==> config.mk <==
export PLATFORM = asap7
export DESIGN_NAME = regfile_wb_arbiter
export DESIGN_NICKNAME = d
export VERILOG_FILES = /design/src/rtl/regfile_wb_arbiter_pkg.sv /design/src/rtl/wb_result_fifo.sv /design/src/rtl/regfile_wb_arbiter.sv
export SDC_FILE = /design/constraint.sdc
export NUM_CORES = 1
export LEC_CHECK = 0
export ABC_CLOCK_PERIOD_IN_PS = 590
export BUFFER_PORTS_ARGS = -buffer_cell BUFx2_ASAP7_75t_R
export CAP_MARGIN = 30
export CELL_PAD_IN_SITES_DETAIL_PLACEMENT = 0
export CELL_PAD_IN_SITES_GLOBAL_PLACEMENT = 2
export CORE_AREA = 1 1 16.4 28
export CORNER = TC
export CTS_CLUSTER_SIZE = 10
export DETAILED_ROUTE_END_ITERATION = 10
export DIE_AREA = 0 0 17.4 29
export PLACE_DENSITY = 0.89
export SLEW_MARGIN = 10
export SYNTH_ARGS = -nofsm -noshare
export SYNTH_HDL_FRONTEND = slang
export SYNTH_SLANG_ARGS = --single-unit
==> constraint.sdc <==
# times in ps, capacitances in fF
create_clock -name clk -period 590 [get_ports clk]
set_input_delay 118 -clock clk [delete_from_list [all_inputs] [get_ports clk]]
set_output_delay 118 -clock clk [all_outputs]
set_load 1 [all_outputs]
==> src/rtl/regfile_wb_arbiter_pkg.sv <==
// Shared types for the register-file write-side arbiter.
package regfile_wb_arbiter_pkg;

   localparam int unsigned XLEN     = 32;
   localparam int unsigned REG_SIZE = 32;
   localparam int unsigned REG_AW   = $clog2(REG_SIZE);

   typedef enum logic [1:0] {WB_SRC_NONE, WB_SRC_PIPE, WB_SRC_LL} wb_src_e;

   typedef struct packed {
      logic [REG_AW-1:0] rd;
      logic [XLEN-1:0]   data;
   } wb_req_t;

endpackage

==> src/rtl/wb_result_fifo.sv <==
// Small FIFO buffering long-latency write-back results; pointers carry one extra wrap bit.
module wb_result_fifo
   import regfile_wb_arbiter_pkg::*;
#(
   parameter int unsigned DEPTH = 4
) (
   input  logic    clk,
   input  logic    rst,
   input  logic    push,
   input  logic    pop,
   input  wb_req_t din,
   output wb_req_t dout,
   output logic    full,
   output logic    empty
);

   localparam int unsigned AW = $clog2(DEPTH);

   logic [AW:0] wr_ptr;
   logic [AW:0] rd_ptr;
   wb_req_t     mem [DEPTH];

   logic do_push;
   logic do_pop;

   always_comb begin
      empty   = (wr_ptr == rd_ptr);
      full    = (wr_ptr[AW] != rd_ptr[AW]) && (wr_ptr[AW-1:0] == rd_ptr[AW-1:0]);
      do_push = push && !full;
      do_pop  = pop && !empty;
      dout    = mem[rd_ptr[AW-1:0]];
   end

   always_ff @(posedge clk) begin
      if (rst) begin
         wr_ptr <= '0;
         rd_ptr <= '0;
      end else begin
         if (do_push) wr_ptr <= wr_ptr + (AW+1)'(1);
         if (do_pop)  rd_ptr <= rd_ptr + (AW+1)'(1);
      end
   end

   // Storage needs no reset; the pointers define what is valid.
   always_ff @(posedge clk) begin
      if (do_push) mem[wr_ptr[AW-1:0]] <= din;
   end

endmodule

==> src/rtl/regfile_wb_arbiter.sv <==
// Register-file write-port arbiter: pipeline WB vs buffered LL results, LL scoreboard, starvation hold.
// Optional build macro LL_BYPASS_EN lets an LL result skip an empty FIFO.
module regfile_wb_arbiter
   import regfile_wb_arbiter_pkg::*;
#(
   parameter int unsigned FIFO_DEPTH   = 4,
   parameter int unsigned STARVE_LIMIT = 8
) (
   input  logic              clk,
   input  logic              rst,
   input  logic              wb_valid,
   input  logic [REG_AW-1:0] wb_rd,
   input  logic [XLEN-1:0]   wb_data,
   input  logic              ll_valid,
   output logic              ll_ready,
   input  logic [REG_AW-1:0] ll_rd,
   input  logic [XLEN-1:0]   ll_data,
   input  logic              issue_valid,
   input  logic [REG_AW-1:0] issue_rd,
   input  logic [REG_AW-1:0] rs1,
   input  logic [REG_AW-1:0] rs2,
   output logic              rs1_busy,
   output logic              rs2_busy,
   output logic              wb_hold,
   output logic              RegWrite,
   output logic [REG_AW-1:0] rd,
   output logic [XLEN-1:0]   write_data
);

   localparam int unsigned SW = $clog2(STARVE_LIMIT + 1);

   logic                pipe_win;
   logic                fifo_full;
   logic                fifo_empty;
   logic                fifo_push;
   logic                fifo_pop;
   logic                ll_fire;
   logic                bypass_ok;
   logic                bypass;
   logic                ll_retire;
   wb_req_t             ll_req;
   wb_req_t             fifo_head;
   wb_src_e             out_src;
   logic [REG_SIZE-1:0] busy;
   logic [SW-1:0]       starve_cnt;

   // Port selection and LL handshake.
   always_comb begin
      pipe_win  = wb_valid && (wb_rd != '0);
      fifo_pop  = !pipe_win && !fifo_empty;
`ifdef LL_BYPASS_EN
      bypass_ok = !pipe_win && fifo_empty;
`else
      bypass_ok = 1'b0;
`endif
      ll_ready  = !rst && (!fifo_full || bypass_ok);
      ll_fire   = ll_valid && ll_ready;
      bypass    = ll_fire && bypass_ok;
      fifo_push = ll_fire && !bypass && (ll_rd != '0);
      ll_req    = '{rd: ll_rd, data: ll_data};
      ll_retire = RegWrite && (out_src == WB_SRC_LL);
      rs1_busy  = busy[rs1] && !(ll_retire && (rd == rs1));
      rs2_busy  = busy[rs2] && !(ll_retire && (rd == rs2));
      wb_hold   = !rst && (starve_cnt >= SW'(STARVE_LIMIT));
   end

   wb_result_fifo #(.DEPTH(FIFO_DEPTH)) u_fifo (
      .clk   (clk),
      .rst   (rst),
      .push  (fifo_push),
      .pop   (fifo_pop),
      .din   (ll_req),
      .dout  (fifo_head),
      .full  (fifo_full),
      .empty (fifo_empty)
   );

   // Registered write port; rd/write_data hold when idle.
   always_ff @(posedge clk) begin
      if (rst) begin
         RegWrite   <= 1'b0;
         rd         <= '0;
         write_data <= '0;
         out_src    <= WB_SRC_NONE;
      end else if (pipe_win) begin
         RegWrite   <= 1'b1;
         rd         <= wb_rd;
         write_data <= wb_data;
         out_src    <= WB_SRC_PIPE;
      end else if (fifo_pop) begin
         RegWrite   <= 1'b1;
         rd         <= fifo_head.rd;
         write_data <= fifo_head.data;
         out_src    <= WB_SRC_LL;
      end else if (bypass && (ll_rd != '0)) begin
         RegWrite   <= 1'b1;
         rd         <= ll_rd;
         write_data <= ll_data;
         out_src    <= WB_SRC_LL;
      end else begin
         RegWrite   <= 1'b0;
         out_src    <= WB_SRC_NONE;
      end
   end

   // Scoreboard: a same-cycle issue overrides the retire clear.
   always_ff @(posedge clk) begin
      if (rst) begin
         busy <= '0;
      end else begin
         if (ll_retire) busy[rd] <= 1'b0;
         if (issue_valid && (issue_rd != '0)) busy[issue_rd] <= 1'b1;
         busy[0] <= 1'b0;
      end
   end

   // Counts cycles the FIFO head is blocked by the pipeline.
   always_ff @(posedge clk) begin
      if (rst) begin
         starve_cnt <= '0;
      end else if (fifo_empty || fifo_pop) begin
         starve_cnt <= '0;
      end else if (pipe_win && (starve_cnt < SW'(STARVE_LIMIT))) begin
         starve_cnt <= starve_cnt + SW'(1);
      end
   end

   // A pipeline write to a register still owed by an LL op is an ID-stage bug.
   always_ff @(posedge clk) begin
      if (!rst) begin
         assert (!(pipe_win && busy[wb_rd] && !(ll_retire && (rd == wb_rd))))
            else $error("WAW: pipeline write to busy x%0d", wb_rd);
      end
   end

endmodule
==> results.md, run 1 <==
- DRC violations left: 0
- Maximum fanout along the worst path: 29
- Cell area power density: 8690 nW/um2
- Cell type with the highest aggregate area in the netlist: DFFHQNx1
- Library cells used by synthesis: 33
- Number of top-level design ports: 136
- Antenna cell count: 0
- Cell mode on critical path: OA211x2
- Worst setup EP type: output port
- Later-pin clock latency in the skew report: 93 ps
- Crit path required time: 472 ps
- Post-synth ARST share: 0%
- Vias: 11532
- Number of DRC markers after the initial detailed-route iteration: 223
- Transition time at the pin with the least slew margin: 209 ps
- Max cap viols: 0
- Commonest non-fill, non-tap cells in the layout: DFFHQNx1 (230), NAND2x1 (188), INVx1 (156), BUFx2 (145), NOR2x1 (137)
- Delay of the slowest critical-path stage: 57 ps
- Post-route clock skew: 8.87 ps
- Setup Crit Path Kind: primary input to output port
- Internal reg-to-reg setup slack: 184 ps
- Postcts setup bufs: 0
- TritonCTS clock tree: built
- Critical Path Sink: rs1_busy
- Share of the synthesized area in the top cell type: 39.6%
- Sequential cell area fraction in the yosys report: 39.6%
- Slew Viols, Final: 0
- First element of the critical path: rs1[0]
- Rows: 99
- Pin count of the biggest net entering global routing: 72
- Source of the worst hold timing path: ll_data[0]
- Combined area of all synthesized cells: 170 um2
- Synthesized instance count: 1380
- Worst slew slack as a fraction of its limit: 34.6%
- Aggregate routed wire length: 3.81 mm
- Layout Utilization: 45.8%
- CP arrival: 388 ps
- Cells traversed along the worst timing path: BUFx2 -> INVx1 -> OA211x2 -> OR3x1 -> OA211x2 -> AO21x1 -> OA211x2 -> BUFx2
- Syn Nets: 1474
- Count of instances resized after the clock tree is built: 0
- Status: finished, final reports clean
- Final hold violation count: 0
- Die area: 505 um2
- Max Root-Sink Buffers: 3
- Die height: 29 um
- Total CTS buffers: 27
- Post-layout minimum cycle time: 506 ps
- Sink count of the clock tree: 231
- RD Place Congestion: 0.583
- Placement Setup Slack: 90.0 ps
- Worst flop-to-flop path endpoint: write_data[3]
- Reg-to-reg critical path startpoint: u_fifo.wr_ptr[0]
- Chip Width: 17.4 um
- Clock slew at the register clock pins of the worst setup and hold paths: 12 ps
- Primary FF master, synth: DFFHQNx1
- Most common library cell in the layout ignoring fill and taps: DFFHQNx1
- Share of final-layout standard cells stronger than drive strength 1: 34.8%
- Count of state elements after synthesis: 231
- Number of nets in the finished design: 1562
- Critical path's slowest cell: BUFx2
- Wire length of the first global-routing pass: 5.70 mm
- Clk root buf: BUFx8
- Total of buffers placed on input and output ports: 135
- Type of element launching the critical path: primary input
- Number of detailed-route iterations in the first pass: 4
- Setup Total Neg Slack: 0 ps
- Worst min-delay path class: primary input to register
- Estimated wirelength of the detail-placed design: 2.62 mm
- H-Tree Depth: 1
- Synth top area cells: DFFHQNx1 (40%), NAND2x1 (9.7%), NOR2x1 (7.0%)
- Routed wire length per instance: 2.27 um
- Peak VDD IR: 3.47 mV
- Grt total ovfl: 0
- Number of global-route vias before repair: 10841
- Via-to-Cell Ratio: 6.88
- Average cell area after synthesis: 0.123 um2
- Final Worst Setup Slack: 84.1 ps
- Initial cell density of the core: 41.5%
- RSZ-0062 raised after global routing: false
- Static leakage: 163 nW
- Ratio of final minimum period to clock period: 85.7%
- Fmax: 1.98 GHz
- CORE AREA: 410 um2
- Final ANT Viol Nets: 0
- Area growth from synthesis to layout: 10.4%
- Final number of setup-violating endpoints: 0
- Yosys synthesis warning count: 1
- R2R cell count: 7
- Total global-route track usage: 8.91%
- Number of buffers inserted for hold repair after clock tree synthesis: 0
-- sequential cells by signal (all words and copies together), names as in the netlist, named ones only --
signal	count
u_fifo.mem	148
write_data	32
busy	31
rd	5
starve_cnt	4
u_fifo.rd_ptr	3
u_fifo.wr_ptr	3
out_src	2
RegWrite	1
-- routing by layer --
| layer | vias to the layer above | global-route usage [%] | wire (um) |
|---|---|---|---|
| M1 | 4711 | - | - |
| M2 | 6257 | 18.0 | 1400 |
| M3 | 480 | 20.0 | 1960 |
| M4 | 84 | 2.54 | 315 |
| M5 | 0 | 2.47 | 130 |
| M6 | 0 | 0 | 0 |
| M7 | - | 0 | 0 |
-- synthesized netlist by cell type, types with 16 or more instances --
cell and number:
AO21x1 98, OR3x1 61, INVx1 156, OA211x2 102, BUFx2 62, DFFHQNx1 231, OA21x2 65, NOR2x1 137
AND3x1 61, AO21x2 90, AND2x2 43, NAND2x1 188, BUFx3 16
-- worst min-delay path by stage --
stage / slack (ps) / cells after the start / end
2_1_floorplan: 64 / 2 / u_fifo.mem[3][33]
3_3_place_gp: 65 / 2 / u_fifo.mem[3][33]
3_5_place_dp: 65 / 2 / u_fifo.mem[3][33]
4_1_cts: 48 / 2 / u_fifo.mem[2][0]
5_1_grt: 48 / 2 / RegWrite
6_report: 52 / 2 / u_fifo.mem[0][0]
-- report_power, final --
group | internal [mW] | total (mW) | switching (mW)
sequential | 0.627 | 0.701 | 0.0741
combinational | 0.253 | 0.431 | 0.178
clock | 0.311 | 0.499 | 0.188
total | 1.19 | 1.63 | 0.440
-- layout make-up --
cell class	instances	area [um2]
fillers	2156	222
multi-input cells	899	86.3
flip-flops and latches	231	67.4
repair buffers	152	12.0
clock buffers	37	8.95
inverters	157	6.90
well taps	198	5.77
clock inverters	1	0.321
-- cells by family after synthesis --
group,Yosys count,synth area share (%)
xor+xnor,15,1.41
flops,231,39.6
compound gates,376,22.9
buf+inv,250,9.61
simple gates,508,26.5
-- critical path: cells and delay by family --
kind / cells / cell delay (ps)
and+or+nand+nor: 1 / 29
buffers and inverters: 3 / 101
AOI/OAI and AO/OA: 4 / 131
-- per-stage QoR --
stage | cells | hold WS (ps) | total power, mW | cell area [um2]
after global placement | 1637 | 65.5 | 1.14 | 178
after detailed placement | 1637 | 65.3 | 1.14 | 178
final | 1675 | 52.2 | 1.63 | 188
after floorplan | 1380 | 63.6 | 1.08 | 170
after CTS | 1675 | 47.9 | 1.64 | 188
after global routing | 1675 | 48.2 | 1.68 | 188
Note: power is estimated with default switching activity, not from simulation.
==> run 2, diff against run 1 <==
BUFFER_PORTS_ARGS = -buffer_cell BUFx4_ASAP7_75t_R   (was -buffer_cell BUFx2_ASAP7_75t_R)
==> run 2 against run 1 <==
Compared with the run above: fmax down 1.0%; largest cell class unchanged; cell count is 0.18% higher; utilization increased by 1.0 points.
==> results.md, run 2 (same netlist as run 1, synthesis figures left out) <==
- Status: finished, final reports clean
- Hold Crit Depth: 2
- Total power of the final layout: 1.64 mW
- Wire length on M2: 1.42 mm
- Layout Utilization: 46.8%
- DRC violations left: 0
- Initial cell density of the core: 41.5%
- Type of element launching the critical path: register
- Number of global-route vias before repair: 10729
- Ratio of final minimum period to clock period: 86.6%
- Final ANT Viol Nets: 0
- Worst slew slack as a fraction of its limit: 19.0%
- Total of fill cells in the finished design: 2096
- Cell area power density: 8570 nW/um2
- RSZ-0062 raised after global routing: false
- Final number of setup-violating endpoints: 0
- Number of nets in the finished design: 1565
- Max layer used: M5
- Max cap viols: 0
- Final hold violation count: 0
- Die height: 29 um
- Largest register FFs: 148
- CP arrival: 393 ps
- Clk root buf: BUFx8
- Peak VDD IR: 2.47 mV
- Grt total ovfl: 0
- Total CTS buffers: 27
- Post-layout minimum cycle time: 511 ps
- Total global-route track usage: 9.06%
- Count of instances resized after the clock tree is built: 0
- Vias: 11511
- Crit path required time: 472 ps
- Via-to-Cell Ratio: 6.86
- Estimated wirelength of the detail-placed design: 2.65 mm
- Fmax: 1.96 GHz
- Critical path's slowest cell: DFFHQNx1
- WL M3: 2.00 mm
- Pin count of the biggest net entering global routing: 77
- Clock slew at the register clock pins of the worst setup and hold paths: 12 ps
- Total of buffers placed on input and output ports: 135
- Most common library cell in the layout ignoring fill and taps: DFFHQNx1
- Post-route design area: 192 um2
- DP Area: 183 um2
- Routed wire length per instance: 2.29 um
- H-Tree Depth: 1
- Transition time at the pin with the least slew margin: 259 ps
- Worst setup EP type: output port
- Commonest non-fill, non-tap cells in the layout: DFFHQNx1 (230), NAND2x1 (188), INVx1 (156), NOR2x1 (137), BUFx4 (135)
- Source of the worst hold timing path: wb_valid
- Cells traversed along the worst timing path: INVx1 -> AO221x1 -> OR3x1 -> OR2x2 -> OA211x2 -> BUFx4
- TritonCTS clock tree: built
- Placement Setup Slack: 107 ps
- Postcts setup bufs: 0
- Final Worst Setup Slack: 79.0 ps
- Delay of the slowest critical-path stage: 88 ps
- Number of detailed-route iterations in the first pass: 4
- Chip Width: 17.4 um
- Maximum fanout along the worst path: 8
- Worst flop-to-flop path endpoint: u_fifo.mem[3][17]
- Max Root-Sink Buffers: 3
- Area growth from synthesis to layout: 12.8%
- Sink count of the clock tree: 231
- Rows: 99
- Worst min-delay path class: primary input to register
- Number of DRC markers after the initial detailed-route iteration: 188
- Slew Viols, Final: 0
- Post-route clock skew: 8.63 ps
- Share of final-layout standard cells stronger than drive strength 1: 34.9%
- Antenna cell count: 0
- CORE AREA: 410 um2
- Internal reg-to-reg setup slack: 177 ps
- Static leakage: 171 nW
- Aggregate routed wire length: 3.84 mm
- End point of the worst hold path: out_src[0]
- Number of buffers inserted for hold repair after clock tree synthesis: 0
- Die area: 505 um2
- Length of routed M4 wiring: 301 um
- Setup Total Neg Slack: 0 ps
- R2R cell count: 7
- RD Place Congestion: 0.592
- Reg-to-reg critical path startpoint: u_fifo.wr_ptr[0]
- Setup Crit Path Kind: register to output port
- Wire length of the first global-routing pass: 5.80 mm
- Later-pin clock latency in the skew report: 94 ps
- Number of top-level design ports: 136
-- run 2: per-stage QoR --
stage          hold WS, ps  std cells
2_1_floorplan         63.6       1380
3_3_place_gp          65.6       1640
3_5_place_dp          65.2       1640
4_1_cts               49.2       1678
5_1_grt               51.1       1678
6_report              55.8       1678
-- run 2: power breakdown --
part	internal, mW	switching (mW)	total, mW
logic	0.265	0.179	0.444
registers	0.627	0.0738	0.701
clock network	0.311	0.189	0.500
total	1.20	0.441	1.64
-- run 2: how the worst max path moves through the flow --
stage / to / cells past startpoint / slack [ps] / start
2_1_floorplan: rs2_busy / 7 / 142 / rs2[0]
3_3_place_gp: rs2_busy / 7 / 107 / rs2[0]
3_5_place_dp: rs1_busy / 8 / 107 / rs1[0]
4_1_cts: rs1_busy / 6 / 73 / rd[2]
5_1_grt: rs1_busy / 6 / 69 / rd[2]
6_report: rs1_busy / 6 / 79 / rd[2]
-- run 2: critical path, delay by kind of cell, from the launching register on --
family / cells / cell delay, ps
DFF: 1 / 88
AOI/OAI and AO/OA: 2 / 78
buffers and inverters: 2 / 80
and+or+nand+nor: 2 / 51
-- run 2: per-layer routing --
layer  up-vias  GRT usage [%]
M7           -              0
M4          87           2.44
M3         473           20.2
M6           0              0
M1        4717              -
M5           0           2.32
M2        6234           18.8
-- run 2: final cells by class --
type,count,area [um2],share of cell area (%)
repair buffers,155,16.2,8.43
inverters,157,6.90,3.60
clock inverters,1,0.321,0.167
well taps,198,5.77,3.01
multi-input cells,899,86.3,45.0
clock buffers,37,8.95,4.67
flip-flops and latches,231,67.4,35.1
==> run 3, diff against run 2 <==
ABC_AREA = 1   (was not set)
CORE_AREA = 1 1 17.8 30.5   (was 1 1 16.4 28)
DIE_AREA = 0 0 18.8 31.5   (was 0 0 17.4 29)
PLACE_DENSITY = not set   (was 0.89)
PLACE_DENSITY_LB_ADDON = 0.1   (was not set)
==> run 3 against run 2 <==
Compared with the run above: final area is 19% higher; sequential share of layout area down 5.6 points; power decreased by 6.9%; via count is 19% higher; sequential power shrank 12%; synthesized area increased by 23%; critical path type is now primary input to output port; largest power group unchanged.
==> results.md, run 3 <==
- Largest register FFs: 148
- Worst slew slack as a fraction of its limit: 26.9%
- Final instance count without filler cells: 1961
- Via-to-Cell Ratio: 6.96
- End point of the worst hold path: write_data[25]
- Aggregate routed wire length: 4.97 mm
- Portion of total power attributed to the clock network: 32.1%
- Cell area power density: 6720 nW/um2
- Postcts setup bufs: 0
- Most frequent cell after synthesis: INVx1
- Pin count of the biggest net entering global routing: 96
- Vias: 13645
- Static leakage: 186 nW
- Primary FF master, synth: DFFHQNx1
- Source of the worst hold timing path: wb_data[25]
- Clk root buf: BUFx8
- Share of final-layout standard cells stronger than drive strength 1: 14.7%
- Instance count after placement with tap cells included: 1931
- Total CTS buffers: 27
- Die area: 592 um2
- Hold Crit Depth: 3
- Average cell area after synthesis: 0.121 um2
- Internal power component: 1.04 mW
- Crit path required time: 472 ps
- Max Root-Sink Buffers: 3
- Count of state elements after synthesis: 231
- Estimated wirelength of the detail-placed design: 3.41 mm
- TritonCTS clock tree: built
- RSZ-0062 raised after global routing: false
- Sink count of the clock tree: 231
- Number of detailed-route iterations in the first pass: 4
- Library cells used by synthesis: 30
- Max cap viols: 0
- Post-route clock skew: 10.7 ps
- Fmax: 2.12 GHz
- Internal reg-to-reg setup slack: 198 ps
- RD Place Congestion: 0.559
- CP arrival: 355 ps
- Total of buffers placed on input and output ports: 135
- Commonest non-fill, non-tap cells in the layout: INVx1 (232), DFFHQNx1 (231), NAND2x1 (226), OAI21x1 (202), AO21x1 (168)
- Antenna cell count: 0
- Most common library cell in the layout ignoring fill and taps: INVx1
- Number of nets in the finished design: 1838
- Synthesized instance count: 1717
- Type of element launching the critical path: primary input
- Number of global-route vias before repair: 12881
- Post-synth ARST share: 0%
- Setup Total Neg Slack: 0 ps
- Number of top-level design ports: 136
- Final number of setup-violating endpoints: 0
- DRC violations left: 0
- Final hold violation count: 0
- Slew Viols, Final: 0
- Cell type with the highest aggregate area in the netlist: DFFHQNx1
- Transition time at the pin with the least slew margin: 234 ps
- Total global-route track usage: 10.2%
- Ratio of final minimum period to clock period: 80.1%
- Status: finished, final reports clean
- Rows: 108
- Wire length of the first global-routing pass: 7.42 mm
- Worst flop-to-flop path endpoint: rd[0]
- H-Tree Depth: 1
- Setup Crit Path Kind: primary input to output port
- Top cells by instance count after synthesis: INVx1 (237), DFFHQNx1 (231), NAND2x1 (226), OAI21x1 (202), AO21x1 (168)
- Initial cell density of the core: 42.7%
- Count of instances resized after the clock tree is built: 0
- Syn Nets: 1811
- DP Area: 219 um2
- Maximum fanout along the worst path: 24
- Reg-to-reg critical path startpoint: u_fifo.wr_ptr[1]
- Switching Share: 32.1%
- Total of fill cells in the finished design: 2583
- Grt total ovfl: 0
- Chip Width: 18.8 um
- First element of the critical path: rs1[0]
- Total net switching power: 0.492 mW
- Yosys synthesis warning count: 1
- Later-pin clock latency in the skew report: 97 ps
- Post-layout minimum cycle time: 473 ps
- Clock slew at the register clock pins of the worst setup and hold paths: 12 ps
- Routed wire length per instance: 2.53 um
- Final ANT Viol Nets: 0
- CORE AREA: 488 um2
- Die height: 31.5 um
- Number of buffers inserted for hold repair after clock tree synthesis: 0
- Worst hold slack: 53.0 ps
- Worst setup EP type: output port
- Sequential cell area fraction in the yosys report: 32.3%
- Post-route design area: 228 um2
- Synth top area cells: DFFHQNx1 (32%), NAND3x1 (11%), OAI21x1 (11%)
- Sequential Power Share: 40.4%
- Fraction of power consumed by combinational cells: 27.5%
- Peak VDD IR: 3.04 mV
- Number of DRC markers after the initial detailed-route iteration: 129
- Share of the synthesized area in the top cell type: 32.3%
- Worst min-delay path class: primary input to register
- R2R cell count: 7
- Combined area of all synthesized cells: 208 um2
- Area growth from synthesis to layout: 9.39%
run 3: cell count changes after synthesis, sizes merged, moves of 29 or more:
| cell | before | now |
|---|---|---|
| OA211 | 102 | 0 |
| OA21 | 65 | 13 |
| NAND3 | 1 | 149 |
| NAND2 | 188 | 227 |
| BUF | 93 | 162 |
| AOI21 | 12 | 81 |
| AND3 | 65 | 33 |
| OAI22 | 0 | 29 |
| OR3 | 61 | 1 |
| OAI21 | 2 | 202 |
| INV | 157 | 238 |
run 3: worst max path at each step:
stage	endpoint	cells past startpoint
6_report	rs1_busy	9
4_1_cts	rs2_busy	9
5_1_grt	rs2_busy	9
2_1_floorplan	rs1_busy	8
3_5_place_dp	rs2_busy	9
3_3_place_gp	rs2_busy	9
run 3: power groups by stage:
stage | Combinational [mW] | Sequential, mW | Clock, mW
floorplan | 0.351 | 0.625 | 0
global placement | 0.423 | 0.631 | 0
detailed placement | 0.425 | 0.631 | 0
CTS | 0.426 | 0.619 | 0.499
global route | 0.447 | 0.623 | 0.515
finish | 0.421 | 0.619 | 0.492
run 3: cells by family (layout without fill, tap and decap cells):
| group | after synthesis | after routing | synth area share (%) |
|---|---|---|---|
| flip-flops | 231 | 231 | 32.3 |
| XOR/XNOR | 17 | 17 | 1.32 |
| AND/OR/NAND/NOR | 568 | 568 | 29.2 |
| AO/OA/AOI/OAI | 501 | 501 | 26.2 |
| buffers and inverters | 400 | 428 | 10.9 |
run 3: cell type report:
cell class	instances	area (um2)	share of cell area, %
tap	216	6.30	2.76
clock inverter	2	0.467	0.205
multi-input combinational	1086	118	51.9
sequential	231	67.4	29.6
timing repair buffer	160	16.6	7.29
inverter	238	10.6	4.65
clock buffer	28	8.30	3.64
run 3: metrics by stage:
| stage | power, mW | util, % | setup slack, ps |
|---|---|---|---|
| after global placement | 1.05 | 44.9 | 126 |
| after global routing | 1.58 | 46.7 | 112 |
| final | 1.53 | 46.7 | 117 |
| after floorplan | 0.976 | - | 180 |
| after CTS | 1.54 | 46.7 | 123 |
| after detailed placement | 1.06 | 44.9 | 123 |
run 3: critical path: stages:
cell and delay, ps:
BUFx4 39, INVx1 53, AO21x1 39, AOI21x1 16, NOR2x1 15, NOR2x1 15, NOR2x1 15, NOR2x1 12
BUFx4 24
run 3: layer usage:
metal | global-route usage [%] | vias up | routed length [um]
M7 | 0 | - | 0
M5 | 1.89 | 0 | 112
M3 | 23.3 | 475 | 2710
M6 | 0 | 0 | 0
M2 | 21.6 | 7532 | 1830
M4 | 2.03 | 92 | 312
M1 | - | 5546 | -
